This design was run with a modified .lib file in place of the original IHP SG13G2 PDK's. Gate delays, capacitances and power were changed (see the excerpt below), so these are not the results of the original IHP SG13G2. The PDK's .lef, .gds and wire RC files are unchanged.

### src/rtl/bcd_event_counter_if.sv
// Control and display bundle between the user-input front end and bcd_event_counter.
`timescale 1ns/1ps
interface bcd_event_counter_if #(
  parameter int unsigned DIGITS = 2,
  parameter int unsigned BIN_W  = 8
) ();
  localparam int unsigned BCD_W = 4 * DIGITS;
  localparam int unsigned HEX_W = 7 * DIGITS;

  logic             clear;
  logic             enable;
  logic             down;
  logic             event_in;
  logic [BCD_W-1:0] bcd;
  logic [BIN_W-1:0] count;
  logic [HEX_W-1:0] hex;
  logic             limit;

  modport master (
    output clear, enable, down, event_in,
    input  bcd, count, hex, limit
  );

  modport slave (
    input  clear, enable, down, event_in,
    output bcd, count, hex, limit
  );
endinterface

### src/rtl/bcd_event_counter.sv
// Up/down BCD event counter with binary shadow count and per-digit active-low HEX drive.
// Define LEADING_ZERO_BLANK_EN to blank leading zero digits on the display.
`timescale 1ns/1ps
module bcd_event_counter #(
  parameter int unsigned DIGITS   = 2,
  parameter int unsigned BIN_W    = 8,
  parameter bit          SATURATE = 1'b0
) (
  input logic             clk,
  input logic             reset,
  bcd_event_counter_if.slave bus
);
  localparam int unsigned BCD_W = 4 * DIGITS;
  localparam int unsigned HEX_W = 7 * DIGITS;

  logic             prev;
  logic [BCD_W-1:0] bcd_q;
  logic [BIN_W-1:0] count_q;
  logic             limit_q;

  logic             step_c;
  logic [BCD_W-1:0] bcd_step_c;
  logic             at_max_c;
  logic             at_min_c;
  logic             at_limit_c;
  logic             hold_c;
  logic [HEX_W-1:0] hex_c;

  function automatic logic [6:0] seg7(input logic [3:0] nib);
    case (nib)
      4'd0:    seg7 = 7'b1000000;
      4'd1:    seg7 = 7'b1111001;
      4'd2:    seg7 = 7'b0100100;
      4'd3:    seg7 = 7'b0110000;
      4'd4:    seg7 = 7'b0011001;
      4'd5:    seg7 = 7'b0010010;
      4'd6:    seg7 = 7'b0000010;
      4'd7:    seg7 = 7'b1111000;
      4'd8:    seg7 = 7'b0000000;
      4'd9:    seg7 = 7'b0010000;
      default: seg7 = 7'b1111111;
    endcase
  endfunction

  assign step_c = bus.event_in & ~prev & bus.enable;

  // Ripple carry/borrow across digits; a full ripple naturally yields the wrap value.
  always_comb begin : ripple
    logic carry;
    bcd_step_c = bcd_q;
    at_max_c   = 1'b1;
    at_min_c   = 1'b1;
    carry      = 1'b1;
    for (int i = 0; i < int'(DIGITS); i++) begin
      if (bcd_q[4*i +: 4] != 4'd9) at_max_c = 1'b0;
      if (bcd_q[4*i +: 4] != 4'd0) at_min_c = 1'b0;
      if (carry) begin
        if (bus.down) begin
          if (bcd_q[4*i +: 4] == 4'd0) begin
            bcd_step_c[4*i +: 4] = 4'd9;
          end else begin
            bcd_step_c[4*i +: 4] = bcd_q[4*i +: 4] - 4'd1;
            carry = 1'b0;
          end
        end else begin
          if (bcd_q[4*i +: 4] == 4'd9) begin
            bcd_step_c[4*i +: 4] = 4'd0;
          end else begin
            bcd_step_c[4*i +: 4] = bcd_q[4*i +: 4] + 4'd1;
            carry = 1'b0;
          end
        end
      end
    end
  end

  assign at_limit_c = bus.down ? at_min_c : at_max_c;
  assign hold_c     = SATURATE & at_limit_c;

  // Clear beats step; prev always tracks event_in so an edge during clear is dropped.
  always_ff @(posedge clk or posedge reset) begin
    if (reset) begin
      prev    <= 1'b0;
      bcd_q   <= '0;
      count_q <= '0;
      limit_q <= 1'b0;
    end else begin
      prev    <= bus.event_in;
      limit_q <= 1'b0;
      if (bus.clear) begin
        bcd_q   <= '0;
        count_q <= '0;
      end else if (step_c) begin
        limit_q <= at_limit_c;
        if (!hold_c) begin
          bcd_q   <= bcd_step_c;
          count_q <= bus.down ? count_q - BIN_W'(1) : count_q + BIN_W'(1);
        end
      end
    end
  end

  // Display decode, scanning from the most significant digit for leading zeros.
  always_comb begin : decode
`ifdef LEADING_ZERO_BLANK_EN
    logic lead;
    lead = 1'b1;
`endif
    hex_c = '1;
    for (int i = int'(DIGITS) - 1; i >= 0; i--) begin
      hex_c[7*i +: 7] = seg7(bcd_q[4*i +: 4]);
`ifdef LEADING_ZERO_BLANK_EN
      lead = lead & (bcd_q[4*i +: 4] == 4'd0);
      if (lead && (i != 0)) hex_c[7*i +: 7] = 7'b1111111;
`endif
    end
  end

  assign bus.bcd   = bcd_q;
  assign bus.count = count_q;
  assign bus.limit = limit_q;
  assign bus.hex   = hex_c;
endmodule

### src/flat_wrapper.sv
// flat-port wrapper written by rule: the top's interface ports become plain ports
module bcd_event_counter_flat 
#(
  parameter int unsigned DIGITS   = 2,
  parameter int unsigned BIN_W    = 8,
  parameter bit          SATURATE = 1'b0
)
  (clk, reset, bus_clear, bus_enable, bus_down, bus_event_in, bus_bcd, bus_count, bus_hex, bus_limit);
  bcd_event_counter_if #(.DIGITS(DIGITS), .BIN_W(BIN_W)) bus_i ();
  input logic clk;
  input logic reset;
  input wire logic [$bits(bus_i.clear)-1:0] bus_clear;
  input wire logic [$bits(bus_i.enable)-1:0] bus_enable;
  input wire logic [$bits(bus_i.down)-1:0] bus_down;
  input wire logic [$bits(bus_i.event_in)-1:0] bus_event_in;
  output wire logic [$bits(bus_i.bcd)-1:0] bus_bcd;
  output wire logic [$bits(bus_i.count)-1:0] bus_count;
  output wire logic [$bits(bus_i.hex)-1:0] bus_hex;
  output wire logic [$bits(bus_i.limit)-1:0] bus_limit;
  assign bus_i.clear = bus_clear;
  assign bus_i.enable = bus_enable;
  assign bus_i.down = bus_down;
  assign bus_i.event_in = bus_event_in;
  assign bus_bcd = bus_i.bcd;
  assign bus_count = bus_i.count;
  assign bus_hex = bus_i.hex;
  assign bus_limit = bus_i.limit;
  bcd_event_counter #(.DIGITS(DIGITS), .BIN_W(BIN_W), .SATURATE(SATURATE)) u_core (.clk(clk), .reset(reset), .bus(bus_i));
endmodule
### config.mk
export PLATFORM = ihp-sg13g2
export DESIGN_NAME = bcd_event_counter_flat
export DESIGN_NICKNAME = d
export VERILOG_FILES = /design/src/rtl/bcd_event_counter_if.sv /design/src/rtl/bcd_event_counter.sv /design/src/flat_wrapper.sv
export SDC_FILE = /design/constraint.sdc
export NUM_CORES = 1
export LEC_CHECK = 0
export ABC_AREA = 0
export BUFFER_PORTS_ARGS = -buffer_cell sg13g2_buf_2
export CORE_MARGIN = 20
export CORE_UTILIZATION = 60
export DETAILED_ROUTE_END_ITERATION = 7
export LIB_FILES = /design/modified/sg13g2_stdcell_typ_1p20V_25C.lib
export PLACE_DENSITY_LB_ADDON = 0.05
export SYNTH_ARGS = -nofsm -noshare
export SYNTH_HDL_FRONTEND = slang
export SYNTH_SLANG_ARGS = --single-unit
### constraint.sdc
create_clock -name clk -period 4.3 [get_ports clk]
set_input_delay 0.86 -clock clk [delete_from_list [all_inputs] [get_ports clk]]
set_output_delay 0.86 -clock clk [all_outputs]
set_load 0.02 [all_outputs]
### ihp-sg13g2_excerpts/config.mk
# From ihp-sg13g2/config.mk (excerpt)
# A value set with ?= is a default, which the design's own settings replace.
export DONT_USE_CELLS += \
sg13g2_lgcp_1 \
sg13g2_sighold \
sg13g2_slgcp_1 \
sg13g2_dfrbp_2
export IO_PLACER_V ?= Metal2
export IO_PLACER_H ?= Metal3
export CORE_MARGIN ?= 17.5
export PLACE_DENSITY ?= 0.65
export MIN_ROUTING_LAYER    ?= Metal2
export MAX_ROUTING_LAYER    ?= Metal5
### ihp-sg13g2_excerpts/tech.lef
# From ihp-sg13g2/lef/sg13g2_tech.lef (excerpt)
LAYER Metal2
  TYPE ROUTING ;
  DIRECTION VERTICAL ;
  PITCH 0.48 ;
  WIDTH 0.20 ;
END Metal2
LAYER Metal3
  TYPE ROUTING ;
  DIRECTION HORIZONTAL ;
  PITCH 0.42 ;
  WIDTH 0.20 ;
END Metal3
LAYER Metal4
  TYPE ROUTING ;
  DIRECTION VERTICAL ;
  PITCH 0.48 ;
  WIDTH 0.20 ;
END Metal4
LAYER Metal5
  TYPE ROUTING ;
  DIRECTION HORIZONTAL ;
  PITCH 0.42 ;
  WIDTH 0.20 ;
END Metal5
# From ihp-sg13g2/lef/sg13g2_stdcell.lef (excerpt)
SITE CoreSite
  CLASS CORE ;
  SIZE 0.48 BY 3.78 ;
END CoreSite
### ihp-sg13g2_excerpts/setRC.tcl
# From ihp-sg13g2/setRC.tcl (excerpt)
# kohm/um and pF/um, for estimates until the routed wires are extracted.
set_layer_rc -layer Metal2 -resistance 2.53519E-03 -capacitance 1.69121E-04
set_layer_rc -layer Metal3 -resistance 1.54329E-03 -capacitance 1.82832E-04
set_layer_rc -layer Metal4 -resistance 6.31424E-04 -capacitance 1.66454E-04
set_layer_rc -layer Metal5 -resistance 6.84051E-04 -capacitance 8.57431E-05
set_wire_rc -signal -resistance 2.07259E-03 -capacitance 1.73072E-04
set_wire_rc -clock -resistance 2.48603E-03 -capacitance 1.44812E-04
### ihp-sg13g2_excerpts/modified/cells.lib
/* modified .lib: these are not the original PDK's values */
/* An excerpt, not the whole library; the values are the modified ones that the flow read. Cells:
   for some kinds of gate, the type with the most total area after synthesis of run 1. It also
   covers part of the worst setup path after layout of run 1. Some of that path's arcs have their
   delay table, with only the index points near the path's slews and loads. The other tables are
   samples, cut to their first index points. Everything else is left out. */
/* /design/modified/sg13g2_stdcell_typ_1p20V_25C.lib (modified) */
library (sg13g2_stdcell_typ_1p20V_25C) {
  delay_model : table_lookup;
  capacitive_load_unit (1,pf);
  leakage_power_unit : "1pW";
  time_unit : "1ns";
  voltage_unit : "1V";
  nom_voltage : 1.2;
  power_lut_template (POWER_7x7ds1) {
    variable_1 : input_transition_time;
    variable_2 : total_output_net_capacitance;
  }
  lu_table_template (TIMING_DELAY_7x7ds1) {
    variable_1 : input_net_transition;
    variable_2 : total_output_net_capacitance;
  }
  power_lut_template (passive_POWER_7x1ds1) {
    variable_1 : input_transition_time;
  }
  cell (sg13g2_a21oi_1) {
    area : 9.072;
    cell_leakage_power : 60.6728;
    pin (Y) {
      direction : "output";
      function : "!((A1*A2)+B1)";
      timing () {
        related_pin : "A1";
        timing_sense : negative_unate;
        timing_type : combinational;
        cell_rise (TIMING_DELAY_7x7ds1) {
          index_1 ("0.0186, 0.0966");
          index_2 ("0.001, 0.0234");
          values ( \
            "0.0445647, 0.169768", \
            "0.0690154, 0.200604" \
          );
        }
      }
      internal_power () {
        related_pin : "B1";
        rise_power (POWER_7x7ds1) {
          index_1 ("0.0186, 0.0966");
          index_2 ("0.001, 0.0234");
          values ( \
            "0.00209454, 0.00251245", \
            "0.00203902, 0.00228001" \
          );
        }
      }
    }
    pin (A1) {
      direction : "input";
      capacitance : 0.00280295;
    }
    pin (A2) {
      direction : "input";
      capacitance : 0.00283603;
    }
    pin (B1) {
      direction : "input";
      capacitance : 0.00267681;
    }
  }
  cell (sg13g2_and2_1) {
    area : 9.072;
    pin (X) {
      direction : "output";
      function : "(A*B)";
      timing () {
        related_pin : "B";
        timing_sense : positive_unate;
        timing_type : combinational;
        cell_rise (TIMING_DELAY_7x7ds1) {
          index_1 ("0.0966, 0.174");
          index_2 ("0.001, 0.0234");
          values ( \
            "0.164887, 0.277691", \
            "0.199033, 0.313778" \
          );
        }
      }
    }
    pin (A) {
      direction : "input";
      capacitance : 0.00190692;
    }
    pin (B) {
      direction : "input";
      capacitance : 0.00190209;
    }
  }
  cell (sg13g2_and3_1) {
    area : 12.7008;
    cell_leakage_power : 70.3978;
    pin (X) {
      direction : "output";
      function : "(A*B*C)";
    }
    pin (A) {
      direction : "input";
      capacitance : 0.00190179;
    }
    pin (B) {
      direction : "input";
      capacitance : 0.00188581;
    }
    pin (C) {
      direction : "input";
      capacitance : 0.00189186;
    }
  }
  cell (sg13g2_buf_1) {
    area : 7.2576;
    cell_leakage_power : 62.8807;
    pin (X) {
      direction : "output";
      function : "A";
      timing () {
        related_pin : "A";
        timing_sense : positive_unate;
        timing_type : combinational;
        cell_rise (TIMING_DELAY_7x7ds1) {
          index_1 ("0.174, 0.3294");
          index_2 ("0.0234, 0.039");
          values ( \
            "0.201519, 0.252925", \
            "0.239191, 0.290499" \
          );
        }
      }
    }
    pin (A) {
      direction : "input";
      capacitance : 0.00187861;
    }
  }
  cell (sg13g2_buf_2) {
    area : 9.072;
    pin (X) {
      direction : "output";
      function : "A";
      timing () {
        related_pin : "A";
        timing_sense : positive_unate;
        timing_type : combinational;
        cell_rise (TIMING_DELAY_7x7ds1) {
          index_1 ("0.0186, 0.0966");
          index_2 ("0.001, 0.0468");
          values ( \
            "0.0661606, 0.148918", \
            "0.11034, 0.194373" \
          );
        }
      }
    }
    pin (A) {
      direction : "input";
      capacitance : 0.00217399;
    }
  }
  cell (sg13g2_dfrbpq_1) {
    area : 48.9888;
    cell_leakage_power : 280.784;
    pin (Q) {
      direction : "output";
      function : "IQ";
      timing () {
        related_pin : "CLK";
        timing_sense : non_unate;
        timing_type : rising_edge;
        cell_rise (TIMING_DELAY_7x7ds1) {
          index_1 ("0.0186, 0.0966");
          index_2 ("0.0234, 0.039");
          values ( \
            "0.338981, 0.405254", \
            "0.397344, 0.463795" \
          );
        }
      }
    }
    pin (CLK) {
      direction : "input";
      capacitance : 0.00254811;
      internal_power () {
        rise_power (passive_POWER_7x1ds1) {
          index_1 ("0.0186, 0.0966, 0.174");
          values ( \
            "0.0111573, 0.0107671, 0.0107938" \
          );
        }
      }
    }
    pin (D) {
      direction : "input";
      capacitance : 0.00130605;
    }
    pin (RESET_B) {
      direction : "input";
      capacitance : 0.00467973;
    }
    ff (IQ,IQN) {
      clear : "RESET_B'";
      clocked_on : "CLK";
      next_state : "D";
    }
  }
  cell (sg13g2_inv_1) {
    area : 5.4432;
    cell_leakage_power : 40.322;
    pin (Y) {
      direction : "output";
      function : "!(A)";
      timing () {
        related_pin : "A";
        timing_sense : negative_unate;
        timing_type : combinational;
        cell_rise (TIMING_DELAY_7x7ds1) {
          index_1 ("0.0186, 0.0966, 0.174");
          index_2 ("0.001, 0.0234, 0.039");
          values ( \
            "0.0263228, 0.108668, 0.164015", \
            "0.0509868, 0.163045, 0.220598", \
            "0.0633079, 0.206118, 0.270383" \
          );
        }
      }
    }
    pin (A) {
      direction : "input";
      capacitance : 0.00266673;
    }
  }
  cell (sg13g2_mux2_1) {
    area : 18.144;
    cell_leakage_power : 105.926;
    pin (X) {
      direction : "output";
      function : "(!S*A0)+(S*A1)";
      timing () {
        related_pin : "A0";
        timing_sense : positive_unate;
        timing_type : combinational;
        cell_rise (TIMING_DELAY_7x7ds1) {
          index_1 ("0.0186, 0.0966");
          index_2 ("0.001, 0.0234");
          values ( \
            "0.129863, 0.245946", \
            "0.188239, 0.304869" \
          );
        }
      }
    }
    pin (A0) {
      direction : "input";
      capacitance : 0.00205761;
    }
    pin (A1) {
      direction : "input";
      capacitance : 0.00213461;
    }
    pin (S) {
      direction : "input";
      capacitance : 0.00373723;
    }
  }
  cell (sg13g2_nand2_1) {
    area : 7.2576;
    cell_leakage_power : 56.8719;
    pin (Y) {
      direction : "output";
      function : "!(A*B)";
      timing () {
        related_pin : "A";
        timing_sense : negative_unate;
        timing_type : combinational;
        cell_rise (TIMING_DELAY_7x7ds1) {
          index_1 ("0.0186, 0.0966");
          index_2 ("0.001, 0.0234");
          values ( \
            "0.0343042, 0.131159", \
            "0.0659955, 0.195565" \
          );
        }
      }
    }
    pin (A) {
      direction : "input";
      capacitance : 0.00210673;
    }
    pin (B) {
      direction : "input";
      capacitance : 0.00217403;
    }
  }
  cell (sg13g2_nor2_1) {
    area : 7.2576;
    cell_leakage_power : 60.5342;
    pin (Y) {
      direction : "output";
      function : "!(A+B)";
      timing () {
        related_pin : "A";
        timing_sense : negative_unate;
        timing_type : combinational;
        cell_rise (TIMING_DELAY_7x7ds1) {
          index_1 ("0.0186, 0.0966");
          index_2 ("0.001, 0.0234, 0.039");
          values ( \
            "0.0616634, 0.254188, 0.386163", \
            "0.0964476, 0.299939, 0.432358" \
          );
        }
      }
      internal_power () {
        related_pin : "B";
        rise_power (POWER_7x7ds1) {
          index_1 ("0.0186, 0.0966, 0.174");
          index_2 ("0.001, 0.0234");
          values ( \
            "0.00231879, 0.0027525", \
            "0.0022322, 0.00248956", \
            "0.00239216, 0.0024666" \
          );
        }
      }
    }
    pin (A) {
      direction : "input";
      capacitance : 0.00328393;
    }
    pin (B) {
      direction : "input";
      capacitance : 0.00315258;
    }
  }
  cell (sg13g2_o21ai_1) {
    area : 9.072;
    cell_leakage_power : 64.5864;
    pin (Y) {
      direction : "output";
      function : "!((A1+A2)*B1)";
      timing () {
        related_pin : "A1";
        timing_sense : negative_unate;
        timing_type : combinational;
        cell_fall (TIMING_DELAY_7x7ds1) {
          index_1 ("0.0966, 0.174, 0.3294");
          index_2 ("0.001, 0.0234, 0.039");
          values ( \
            "0.10689, 0.25777, 0.352933", \
            "0.131234, 0.301195, 0.400117", \
            "0.162746, 0.371642, 0.481728" \
          );
        }
      }
    }
    pin (A1) {
      direction : "input";
      capacitance : 0.0028321;
    }
    pin (A2) {
      direction : "input";
      capacitance : 0.0028061;
    }
    pin (B1) {
      direction : "input";
      capacitance : 0.00269609;
    }
  }
  cell (sg13g2_or2_1) {
    area : 9.072;
    cell_leakage_power : 93.0649;
    pin (X) {
      direction : "output";
      function : "(A+B)";
      timing () {
        related_pin : "A";
        timing_sense : positive_unate;
        timing_type : combinational;
        cell_rise (TIMING_DELAY_7x7ds1) {
          index_1 ("0.0186, 0.0966, 0.174");
          index_2 ("0.001, 0.0234");
          values ( \
            "0.0845501, 0.183511", \
            "0.140296, 0.240042", \
            "0.176245, 0.277296" \
          );
        }
      }
    }
    pin (A) {
      direction : "input";
      capacitance : 0.001975;
    }
    pin (B) {
      direction : "input";
      capacitance : 0.0018377;
    }
  }
  cell (sg13g2_xnor2_1) {
    area : 14.5152;
    cell_leakage_power : 103.227;
    pin (Y) {
      direction : "output";
      function : "!(A^B)";
      timing () {
        related_pin : "A";
        timing_sense : non_unate;
        timing_type : combinational;
        cell_rise (TIMING_DELAY_7x7ds1) {
          index_1 ("0.0186, 0.0966, 0.174");
          index_2 ("0.001, 0.0234, 0.039");
          values ( \
            "0.0902975, 0.309449, 0.458736", \
            "0.136017, 0.362848, 0.512739", \
            "0.164418, 0.408969, 0.560155" \
          );
        }
      }
    }
    pin (A) {
      direction : "input";
      capacitance : 0.0059591;
    }
    pin (B) {
      direction : "input";
      capacitance : 0.00539361;
    }
  }
}
The following results are with the modified .lib, not the original.
### The excerpt's cells in the synthesized netlist of run 1

Instances and area
* dfrbpq_1: count 18, total area 881.8 um^2
* a21oi_1: count 21, total area 190.5 um^2
* nor2_1: count 26, total area 188.7 um^2
* o21ai_1: count 19, total area 172.4 um^2
* xnor2_1: count 11, total area 159.7 um^2
* nand2_1: count 14, total area 101.6 um^2
* buf_1: count 11, total area 79.8 um^2
* buf_2: count 8, total area 72.6 um^2
* inv_1: count 11, total area 59.9 um^2
* and3_1: count 4, total area 50.8 um^2
* and2_1: count 5, total area 45.4 um^2
* mux2_1: count 2, total area 36.3 um^2
* or2_1: count 2, total area 18.1 um^2
* other types (18): count 61, total area 667.4 um^2
* total: count 213, total area 2725.0 um^2

### Cell delays on the worst setup path of the routed design of run 1

With extracted wires. A load is pins plus wire; the timer also models wire resistance, so a delay can differ from the table's value at that load.

* path type: register to output
* launch clock arrival: 0.2157 ns

Arc by arc
* dfrbpq_1: timing arc CLK -> Q, transitions rise -> rise, wire delay to the input 0.0000 ns, input transition 0.0644 ns, load capacitance 0.0294 pF, cell delay 0.3984 ns
* buf_1: timing arc A -> X, transitions rise -> rise, wire delay to the input 0.0006 ns, input transition 0.1910 ns, load capacitance 0.0321 pF, cell delay 0.2341 ns
* and2_1: timing arc B -> X, transitions rise -> rise, wire delay to the input 0.0001 ns, input transition 0.1619 ns, load capacitance 0.0160 pF, cell delay 0.2702 ns
* o21ai_1: timing arc A1 -> Y, transitions rise -> fall, wire delay to the input 0.0001 ns, input transition 0.1249 ns, load capacitance 0.0025 pF, cell delay 0.1266 ns
* nand2_1: timing arc A -> Y, transitions fall -> rise, wire delay to the input 0.0000 ns, input transition 0.0745 ns, load capacitance 0.0039 pF, cell delay 0.0726 ns
* buf_2: timing arc A -> X, transitions rise -> rise, wire delay to the input 0.0000 ns, input transition 0.0589 ns, load capacitance 0.0222 pF, cell delay 0.1274 ns

* data arrival time: 1.4462 ns
* data required time: 3.4400 ns
* slack: 1.9938 ns

The following results are with the modified .lib, not the original.
==> results of run 1 <==
power breakdown:
part           switching, mW  total (mW)  internal (mW)
Sequential           0.00415       0.237          0.233
Combinational         0.0298      0.0499         0.0200
Clock                 0.0346      0.0531         0.0184
Total                 0.0686       0.340          0.272
per-layer routing:
metal | part of all wire | wire length [um]
Metal5 | 0 | 0
Metal2 | 0.57 | 3050
Metal4 | 0.021 | 115
Metal3 | 0.41 | 2230
cells by family after synthesis:
family	synth area share
and+or+nand+nor	0.310
AOI/OAI and AO/OA	0.195
buffers and inverters	0.0886
DFF	0.324
xor gates and xnor gates	0.0692
muxes	0.0133
area by class of cell:
cell class	count	share of cell area
repair buffers	58	0.158
clock inverters	2	0.00353
inverters	11	0.0194
clock buffers	5	0.0147
flip-flops and latches	18	0.286
multi-input cells	163	0.519
worst min path at each step:
| stage | from | end | depth (start not counted) | slack [ps] |
|---|---|---|---|---|
| floorplan | u_core.bus.count[7]$_DFFE_PP0P_ | u_core.bus.count[7]$_DFFE_PP0P_ | 2 | 620 |
| global placement | u_core.bus.bcd[1]$_DFFE_PP0P_ | u_core.bus.bcd[1]$_DFFE_PP0P_ | 2 | 480 |
| detailed placement | u_core.bus.bcd[1]$_DFFE_PP0P_ | u_core.bus.bcd[1]$_DFFE_PP0P_ | 2 | 500 |
| CTS | u_core.bus.bcd[1]$_DFFE_PP0P_ | u_core.bus.bcd[1]$_DFFE_PP0P_ | 2 | 530 |
| global route | u_core.bus.bcd[1]$_DFFE_PP0P_ | u_core.bus.bcd[1]$_DFFE_PP0P_ | 2 | 570 |
| finish | u_core.bus.bcd[1]$_DFFE_PP0P_ | u_core.bus.bcd[1]$_DFFE_PP0P_ | 2 | 520 |
critical path, cell delays in order, from the launching register on:
cell and delay [ps]:
dfrbpq_1 400, buf_1 230, and2_1 270, o21ai_1 130, nand2_1 70, buf_2 130
stage by stage:
| step | hold WS (ps) | setup slack, ps | total power, mW | cells | util |
|---|---|---|---|---|---|
| floorplan | 624 | 2200 | 0.277 | 213 | - |
| global placement | 477 | 2050 | 0.290 | 250 | 0.702 |
| detailed placement | 499 | 2000 | 0.292 | 250 | 0.702 |
| CTS | 526 | 1990 | 0.341 | 257 | 0.715 |
| global route | 569 | 1870 | 0.352 | 257 | 0.715 |
| finish | 524 | 1990 | 0.340 | 257 | 0.715 |
placed cells by master, fill, tap and decap left out, types with 3 or more instances in the layout:
master	Yosys	final
nor2_1	26	26
nand3_1	7	7
a22oi_1	7	7
and2_1	5	5
nor2b_1	6	6
o21ai_1	19	19
nand2_1	14	14
dfrbpq_1	18	18
xnor2_1	11	11
a21o_1	5	5
nand2b_1	6	6
nand4_1	3	3
buf_2	8	41
nand3b_1	4	4
inv_1	11	13
and3_1	4	4
nor3_1	7	7
a21oi_1	21	21
buf_1	11	22
state kept, by name, indices dropped and copies added (netlist names):
name / count
u_core.bus.limit: 1
u_core.bus.bcd: 8
u_core.prev: 1
u_core.bus.count: 8
==> results.sh, run 1 <==
export IMPL_vias=1536
export IMPL_antenna_left=0
export IMPL_grt_antenna_before_repair=0
export IMPL_yosysSeqAreaShare=0.324
export IMPL_rows=17
export IMPL_cts_hold_fix_buffers=0
export IMPL_fin_crit_sh=0.536
export IMPL_ff2ff_path_depth=7
export IMPL_insertion_delay_ps=220
export IMPL_max_slew_worst_pin_slew_ps=368
export IMPL_yosysMostFrequentCell="nor2_1"
export IMPL_clock_sinks=18
export IMPL_r2r_end="u_core.bus.bcd[3]$_DFFE_PP0P_"
export IMPL_ctsResizeCount=0
export IMPL_ios=37
export IMPL_coreArea_sq_um=4320
export IMPL_die_area_sq_um=11500
export IMPL_die_h_um=107
export IMPL_ir_drop_v=0.00177
export IMPL_h_tree_depth=2
export IMPL_max_freq_mhz=434
export IMPL_initial_core_util=0.631
export IMPL_postSynthAreaPerCell_sq_um=12.8
export IMPL_gp_congestion=0.522
export IMPL_hp_class="flip-flop to flip-flop"
export IMPL_grt_util_metal2=0.189
export IMPL_slew_headroom=0.853
export IMPL_cts_tree="done"
export IMPL_top_usage_layer="Metal2"
export IMPL_grt_pass1_wl_mm=8.78
export IMPL_yosysTopAreaCell="dfrbpq_1"
export IMPL_cts_buffer_depth=2
export IMPL_synth_ff_type="dfrbpq_1"
export IMPL_drtIter0Drc=110
export IMPL_p_per_area_nw_per_um2=110
export IMPL_grt_pass1_vias=1486
export IMPL_port_buffers=36
export IMPL_worstPathRequired_ps=3440
export IMPL_rsz0062_at_grt="false"
export IMPL_drv_cap=0
export IMPL_syn_to_final_growth_pct=13.2
export IMPL_tns_ps=0
export IMPL_gr_total_overflow=0
export IMPL_cp_arrival_ps=1450
export IMPL_grt_start_max_net_pins=9
export IMPL_end_kind="output pin"
export IMPL_synth_common_cells="26 x nor2_1, 21 x a21oi_1, 19 x o21ai_1"
export IMPL_dpl_cell_area_sq_um=3030
export IMPL_ys_types=31
export IMPL_cts_setup_buffers=0
export IMPL_wirelength_mm=5.39
export IMPL_numCtsBuffers=5
export IMPL_fill_cells=221
export IMPL_synth_seq_cells=18
export IMPL_root_buffer="buf_2"
export IMPL_register_area_sq_um=882
export IMPL_firstDrtPassIters=4
export IMPL_syn_area_sq_um=2730
export IMPL_syn_nets=219
export IMPL_fin_skew_ps=14.8
export IMPL_multiInputGateArea_sq_um=1600
export IMPL_hold_viol=0
export IMPL_start_kind="flip-flop"
export IMPL_drive_gt1_frac=0.183
export IMPL_finalMaxSlewViolations=0
export IMPL_setup_worst_path_end="bus_hex[10]"
export IMPL_drc=0
export IMPL_fin_nets=263
export IMPL_dp_hpwl_mm=4.42
export IMPL_tapCellCount=0
export IMPL_yosysWarnings=1
export IMPL_metal4_usage=0
export IMPL_r2r_start="u_core.bus.bcd[3]$_DFFE_PP0P_"
export IMPL_critical_path_class="flip-flop to output pin"
export IMPL_track_usage=0.0689
export IMPL_r2r_setup_slack_ps=2550
export IMPL_viasPerCell=5.98
export IMPL_setup_viol=0
export IMPL_drv_fanout=0
export IMPL_synth_area_leaders="dfrbpq_1 32%, a21oi_1 7.0%, nor2_1 6.9%"
export IMPL_status="complete, no violations"
export IMPL_syn_inst=213
export IMPL_stdcell_area_sq_um=3090
export IMPL_clkTransAtPathRegs_ps=60
export IMPL_worst_path_max_fanout=8
export IMPL_grt_metal3_usage=0.0985
export IMPL_die_w_um=107
export IMPL_p_leak_nw=63.1
export IMPL_layout_min_cycle_time_ps=2310
export IMPL_wl_per_cell_um=21.0
export IMPL_critPathLaunch="u_core.bus.bcd[6]$_DFFE_PP0P_"
export IMPL_synth_top_area_frac=0.324
export IMPL_diodes=0
(Power assumes the default switching activity.)
==> inputs of run 2 (changes only) <==
CORE_UTILIZATION = 56   (was 60)
clock period = 2.4 ns   (was 4.3 ns; I/O delays follow)
The following results are with the modified .lib, not the original.
==> results.sh, run 2 (synthesis gave the netlist of run 1 again) <==
export IMPL_grt_start_max_net_pins=9
export IMPL_dpl_cell_area_sq_um=3050
export IMPL_rows=17
export IMPL_worstPathRequired_ps=1920
export IMPL_finalMaxSlewViolations=0
export IMPL_grt_pass1_vias=1529
export IMPL_max_freq_mhz=528
export IMPL_rsz0062_at_grt="false"
export IMPL_placed_cells=253
export IMPL_ctsResizeCount=0
export IMPL_grt_antenna_before_repair=0
export IMPL_pre_cts_slack_ps=558
export IMPL_cts_tree="done"
export IMPL_start_kind="flip-flop"
export IMPL_die_h_um=110
export IMPL_hold_worst_slack_ps=390
export IMPL_hp_class="input port to flip-flop"
export IMPL_cts_setup_buffers=0
export IMPL_vias=1561
export IMPL_insertion_delay_ps=220
export IMPL_syn_to_final_growth_pct=15.0
export IMPL_min_from="bus_event_in"
export IMPL_seq_power_share=0.665
export IMPL_initial_core_util=0.609
export IMPL_final_cell_mix="36 x buf_2, 26 x nor2_1, 25 x buf_1, 21 x a21oi_1, 19 x o21ai_1"
export IMPL_combPwrFrac=0.140
export IMPL_gp_congestion=0.513
export IMPL_drv_fanout=0
export IMPL_drive_gt1_frac=0.181
export IMPL_port_buffers=36
export IMPL_stdcell_area_sq_um=3140
export IMPL_ios=37
export IMPL_fin_skew_ps=1.80
export IMPL_tns_ps=0
export IMPL_power_uw=642
export IMPL_grt_pass1_wl_mm=9.19
export IMPL_layout_commonest_cell="buf_2"
export IMPL_internal_power_uw=515
export IMPL_p_leak_nw=65.8
export IMPL_cp_arrival_ps=1410
export IMPL_viasPerCell=6.00
export IMPL_worst_path_max_fanout=8
export IMPL_status="complete, no violations"
export IMPL_h_tree_depth=2
export IMPL_cts_hold_fix_buffers=0
export IMPL_end_kind="output pin"
export IMPL_layout_min_cycle_time_ps=1890
export IMPL_firstDrtPassIters=4
export IMPL_r2r_start="u_core.bus.bcd[1]$_DFFE_PP0P_"
export IMPL_slew_headroom=0.898
export IMPL_track_usage=0.0662
export IMPL_setup_viol=0
export IMPL_ir_drop_v=0.00165
export IMPL_gr_total_overflow=0
export IMPL_max_slew_worst_pin_slew_ps=256
export IMPL_clock_sinks=18
export IMPL_clkTransAtPathRegs_ps=40
export IMPL_p_sw_frac=0.198
export IMPL_p_clk_frac=0.195
export IMPL_root_buffer="buf_4"
export IMPL_critical_path_class="flip-flop to output pin"
export IMPL_r2r_setup_slack_ps=750
export IMPL_coreArea_sq_um=4470
export IMPL_critPathLaunch="u_core.bus.bcd[2]$_DFFE_PP0P_"
export IMPL_antenna_left=0
export IMPL_tapCellCount=0
export IMPL_drv_cap=0
export IMPL_fin_nets=266
export IMPL_diodes=0
export IMPL_power_switching_uw=127
export IMPL_die_area_sq_um=12000
export IMPL_fin_crit_sh=0.789
export IMPL_drc=0
export IMPL_cts_buffer_depth=2
export IMPL_final_util=0.701
export IMPL_fill_cells=245
export IMPL_wl_per_cell_um=21.5
export IMPL_stdcell_count=260
export IMPL_hold_viol=0
export IMPL_p_per_area_nw_per_um2=205
export IMPL_drtIter0Drc=164
export IMPL_layout_setup_ws_ps=507
export IMPL_numCtsBuffers=5
export IMPL_dp_hpwl_mm=4.44
export IMPL_wirelength_mm=5.59
export IMPL_die_w_um=110
run 2: power by group through the flow:
| stage | clock, mW | sequential (mW) | combinational (mW) |
|---|---|---|---|
| 2_1_floorplan | 0 | 0.434 | 0.0619 |
| 3_3_place_gp | 0 | 0.432 | 0.0869 |
| 3_5_place_dp | 0 | 0.433 | 0.0900 |
| 4_1_cts | 0.128 | 0.427 | 0.0906 |
| 5_1_grt | 0.140 | 0.428 | 0.100 |
| 6_report | 0.125 | 0.427 | 0.0901 |
run 2: critical path, stage by stage, from the launching register on:
cell      delay, ps
dfrbpq_1        390
buf_1           230
nor3_1          130
o21ai_1         150
nand3_1         150
buf_2           150
run 2: final timing paths:
| kind | end | cells after the start |
|---|---|---|
| min in group asynchronous | u_core.bus.count[3]$_DFFE_PP0P_ | 2 |
| worst min register to register | u_core.bus.count[7]$_DFFE_PP0P_ | 2 |
| worst min-delay path | u_core.prev$_DFF_PP0_ | 1 |
| worst max register to register | u_core.bus.bcd[7]$_DFFE_PP0P_ | 6 |
| max in group asynchronous | u_core.bus.bcd[2]$_DFFE_PP0P_ | 3 |
| worst max-delay path | bus_hex[3] | 5 |
run 2: area by class of cell:
type                    instances  area (sq um)  area share
inverters                      11          59.9      0.0191
multi-input cells             163          1600       0.511
repair buffers                 61           508       0.162
flip-flops and latches         18           882       0.281
clock inverters                 2          10.9     0.00347
clock buffers                   5          72.6      0.0231
run 2: layer usage:
metal,routed length (um),up-vias,GRT usage,part of all wire
Metal5,0,-,0,0
Metal4,108,0,0.00118,0.019
Metal3,2330,39,0.0936,0.42
Metal2,3150,695,0.182,0.56
Metal1,-,827,-,-
==> inputs of run 3 (changes only) <==
clock period = 1.9 ns   (was 2.4 ns; I/O delays follow)
The following results are with the modified .lib, not the original.
==> results.sh, run 3 (synthesis gave the netlist of run 1 again) <==
export IMPL_grt_antenna_before_repair=0
export IMPL_status="complete, no violations"
export IMPL_die_area_sq_um=12000
export IMPL_max_freq_mhz=567
export IMPL_hold_worst_slack_ps=304
export IMPL_worstPathRequired_ps=1520
export IMPL_coreArea_sq_um=4470
export IMPL_root_buffer="buf_4"
export IMPL_fin_crit_sh=0.929
export IMPL_gr_total_overflow=0
export IMPL_die_h_um=110
export IMPL_setup_viol=0
export IMPL_layout_min_cycle_time_ps=1760
export IMPL_drc=0
export IMPL_rsz0062_at_grt="false"
export IMPL_firstDrtPassIters=4
export IMPL_dp_hpwl_mm=4.47
export IMPL_final_cell_mix="37 x buf_2, 26 x nor2_1, 26 x buf_1, 21 x a21oi_1, 19 x o21ai_1"
export IMPL_pre_cts_slack_ps=204
export IMPL_power_uw=807
export IMPL_grt_pass1_wl_mm=9.37
export IMPL_ff2ff_path_depth=6
export IMPL_drv_fanout=0
export IMPL_end_kind="output pin"
export IMPL_fill_cells=232
export IMPL_insertion_delay_ps=210
export IMPL_start_kind="flip-flop"
export IMPL_r2r_end="u_core.bus.bcd[7]$_DFFE_PP0P_"
export IMPL_grt_pass1_vias=1561
export IMPL_multiInputGateArea_sq_um=1610
export IMPL_cts_tree="done"
export IMPL_cts_buffer_depth=2
export IMPL_initial_core_util=0.609
export IMPL_clock_sinks=18
export IMPL_h_tree_depth=2
export IMPL_syn_to_final_growth_pct=15.9
export IMPL_ir_drop_v=0.00228
export IMPL_stdcell_count=262
export IMPL_rows=17
export IMPL_clkTransAtPathRegs_ps=40
export IMPL_diodes=0
export IMPL_port_buffers=36
export IMPL_cts_setup_buffers=0
export IMPL_drtIter0Drc=169
export IMPL_cpMostUsedCell="buf_2"
export IMPL_fin_nets=268
export IMPL_track_usage=0.0662
export IMPL_numCtsBuffers=5
export IMPL_ios=37
export IMPL_fin_skew_ps=4.69
export IMPL_grt_start_max_net_pins=9
export IMPL_p_per_area_nw_per_um2=255
export IMPL_critical_path_class="flip-flop to output pin"
export IMPL_cp_arrival_ps=1380
export IMPL_critPathMaxStageDelay_ps=380
export IMPL_register_area_sq_um=882
export IMPL_layout_commonest_cell="buf_2"
export IMPL_wirelength_mm=5.64
export IMPL_drive_gt1_frac=0.187
export IMPL_layout_setup_ws_ps=135
export IMPL_wl_per_cell_um=21.5
export IMPL_die_w_um=110
export IMPL_p_leak_nw=66.1
export IMPL_path_delay_family="buffers and inverters"
export IMPL_worstPathCellList="buf_1 > buf_2 > o21ai_1 > a22oi_1 > nand2_1 > buf_2"
export IMPL_r2r_start="u_core.bus.bcd[3]$_DFFE_PP0P_"
export IMPL_slew_headroom=0.894
export IMPL_worstHoldPathCells=1
export IMPL_gp_congestion=0.513
export IMPL_finalMaxSlewViolations=0
export IMPL_tns_ps=0
export IMPL_max_slew_worst_pin_slew_ps=265
export IMPL_slowest_stage="dfrbpq_1"
export IMPL_r2r_setup_slack_ps=290
export IMPL_worst_path_max_fanout=8
export IMPL_antenna_left=0
export IMPL_hp_class="input port to flip-flop"
export IMPL_hold_viol=0
export IMPL_viasPerCell=6.21
export IMPL_cp_num_buf_inv=3
export IMPL_placed_cells=255
export IMPL_worst_path_stages=6
export IMPL_tapCellCount=0
export IMPL_drv_cap=0
export IMPL_vias=1628
export IMPL_setup_worst_path_end="bus_hex[10]"
export IMPL_critPathLaunch="u_core.bus.bcd[4]$_DFFE_PP0P_"
-- run 3: cell count changes in the layout (fill, tap and decap cells not counted), sizes merged --
cell / before / now
buf: 66 / 68
-- run 3: worst min path at each step --
| stage | start | end | slack, ps |
|---|---|---|---|
| after floorplan | bus_event_in | u_core.prev$_DFF_PP0_ | 430 |
| after global placement | bus_event_in | u_core.prev$_DFF_PP0_ | 510 |
| after detailed placement | bus_event_in | u_core.prev$_DFF_PP0_ | 520 |
| after CTS | bus_event_in | u_core.prev$_DFF_PP0_ | 290 |
| after global routing | bus_event_in | u_core.prev$_DFF_PP0_ | 290 |
| final | bus_event_in | u_core.prev$_DFF_PP0_ | 300 |
-- run 3: power breakdown --
| group | switching (mW) | internal (mW) |
|---|---|---|
| clock | 0.0758 | 0.0748 |
| sequential | 0.00885 | 0.531 |
| combinational | 0.0702 | 0.0464 |
| total | 0.155 | 0.652 |
-- run 3: through the flow --
stage,instance area (sq um),utilization
detailed placement,3070,0.686
global route,3160,0.706
CTS,3150,0.704
floorplan,2730,-
global placement,3070,0.686
finish,3160,0.706
-- run 3: layout make-up --
class / instances / area share
Clock buffer: 5 / 0.0230
Timing Repair Buffer: 63 / 0.166
Sequential cell: 18 / 0.279
Multi-Input combinational cell: 163 / 0.509
Inverter: 11 / 0.0190
Clock inverter: 2 / 0.00345
-- run 3: timing repair --
action | 4_1_cts | 5_1_grt
endpoints found under the setup margin | 0 | 2
endpoints found under the hold margin | 0 | 0
gates resized for setup | 0 | 2
hold buffers | 0 | 0
-- run 3: routing by layer --
metal	vias to the layer above	global-route usage	wire length, um
Metal3	63	0.0957	2400
Metal2	737	0.180	3010
Metal1	828	-	-
Metal4	0	0	236
Metal5	-	0	0
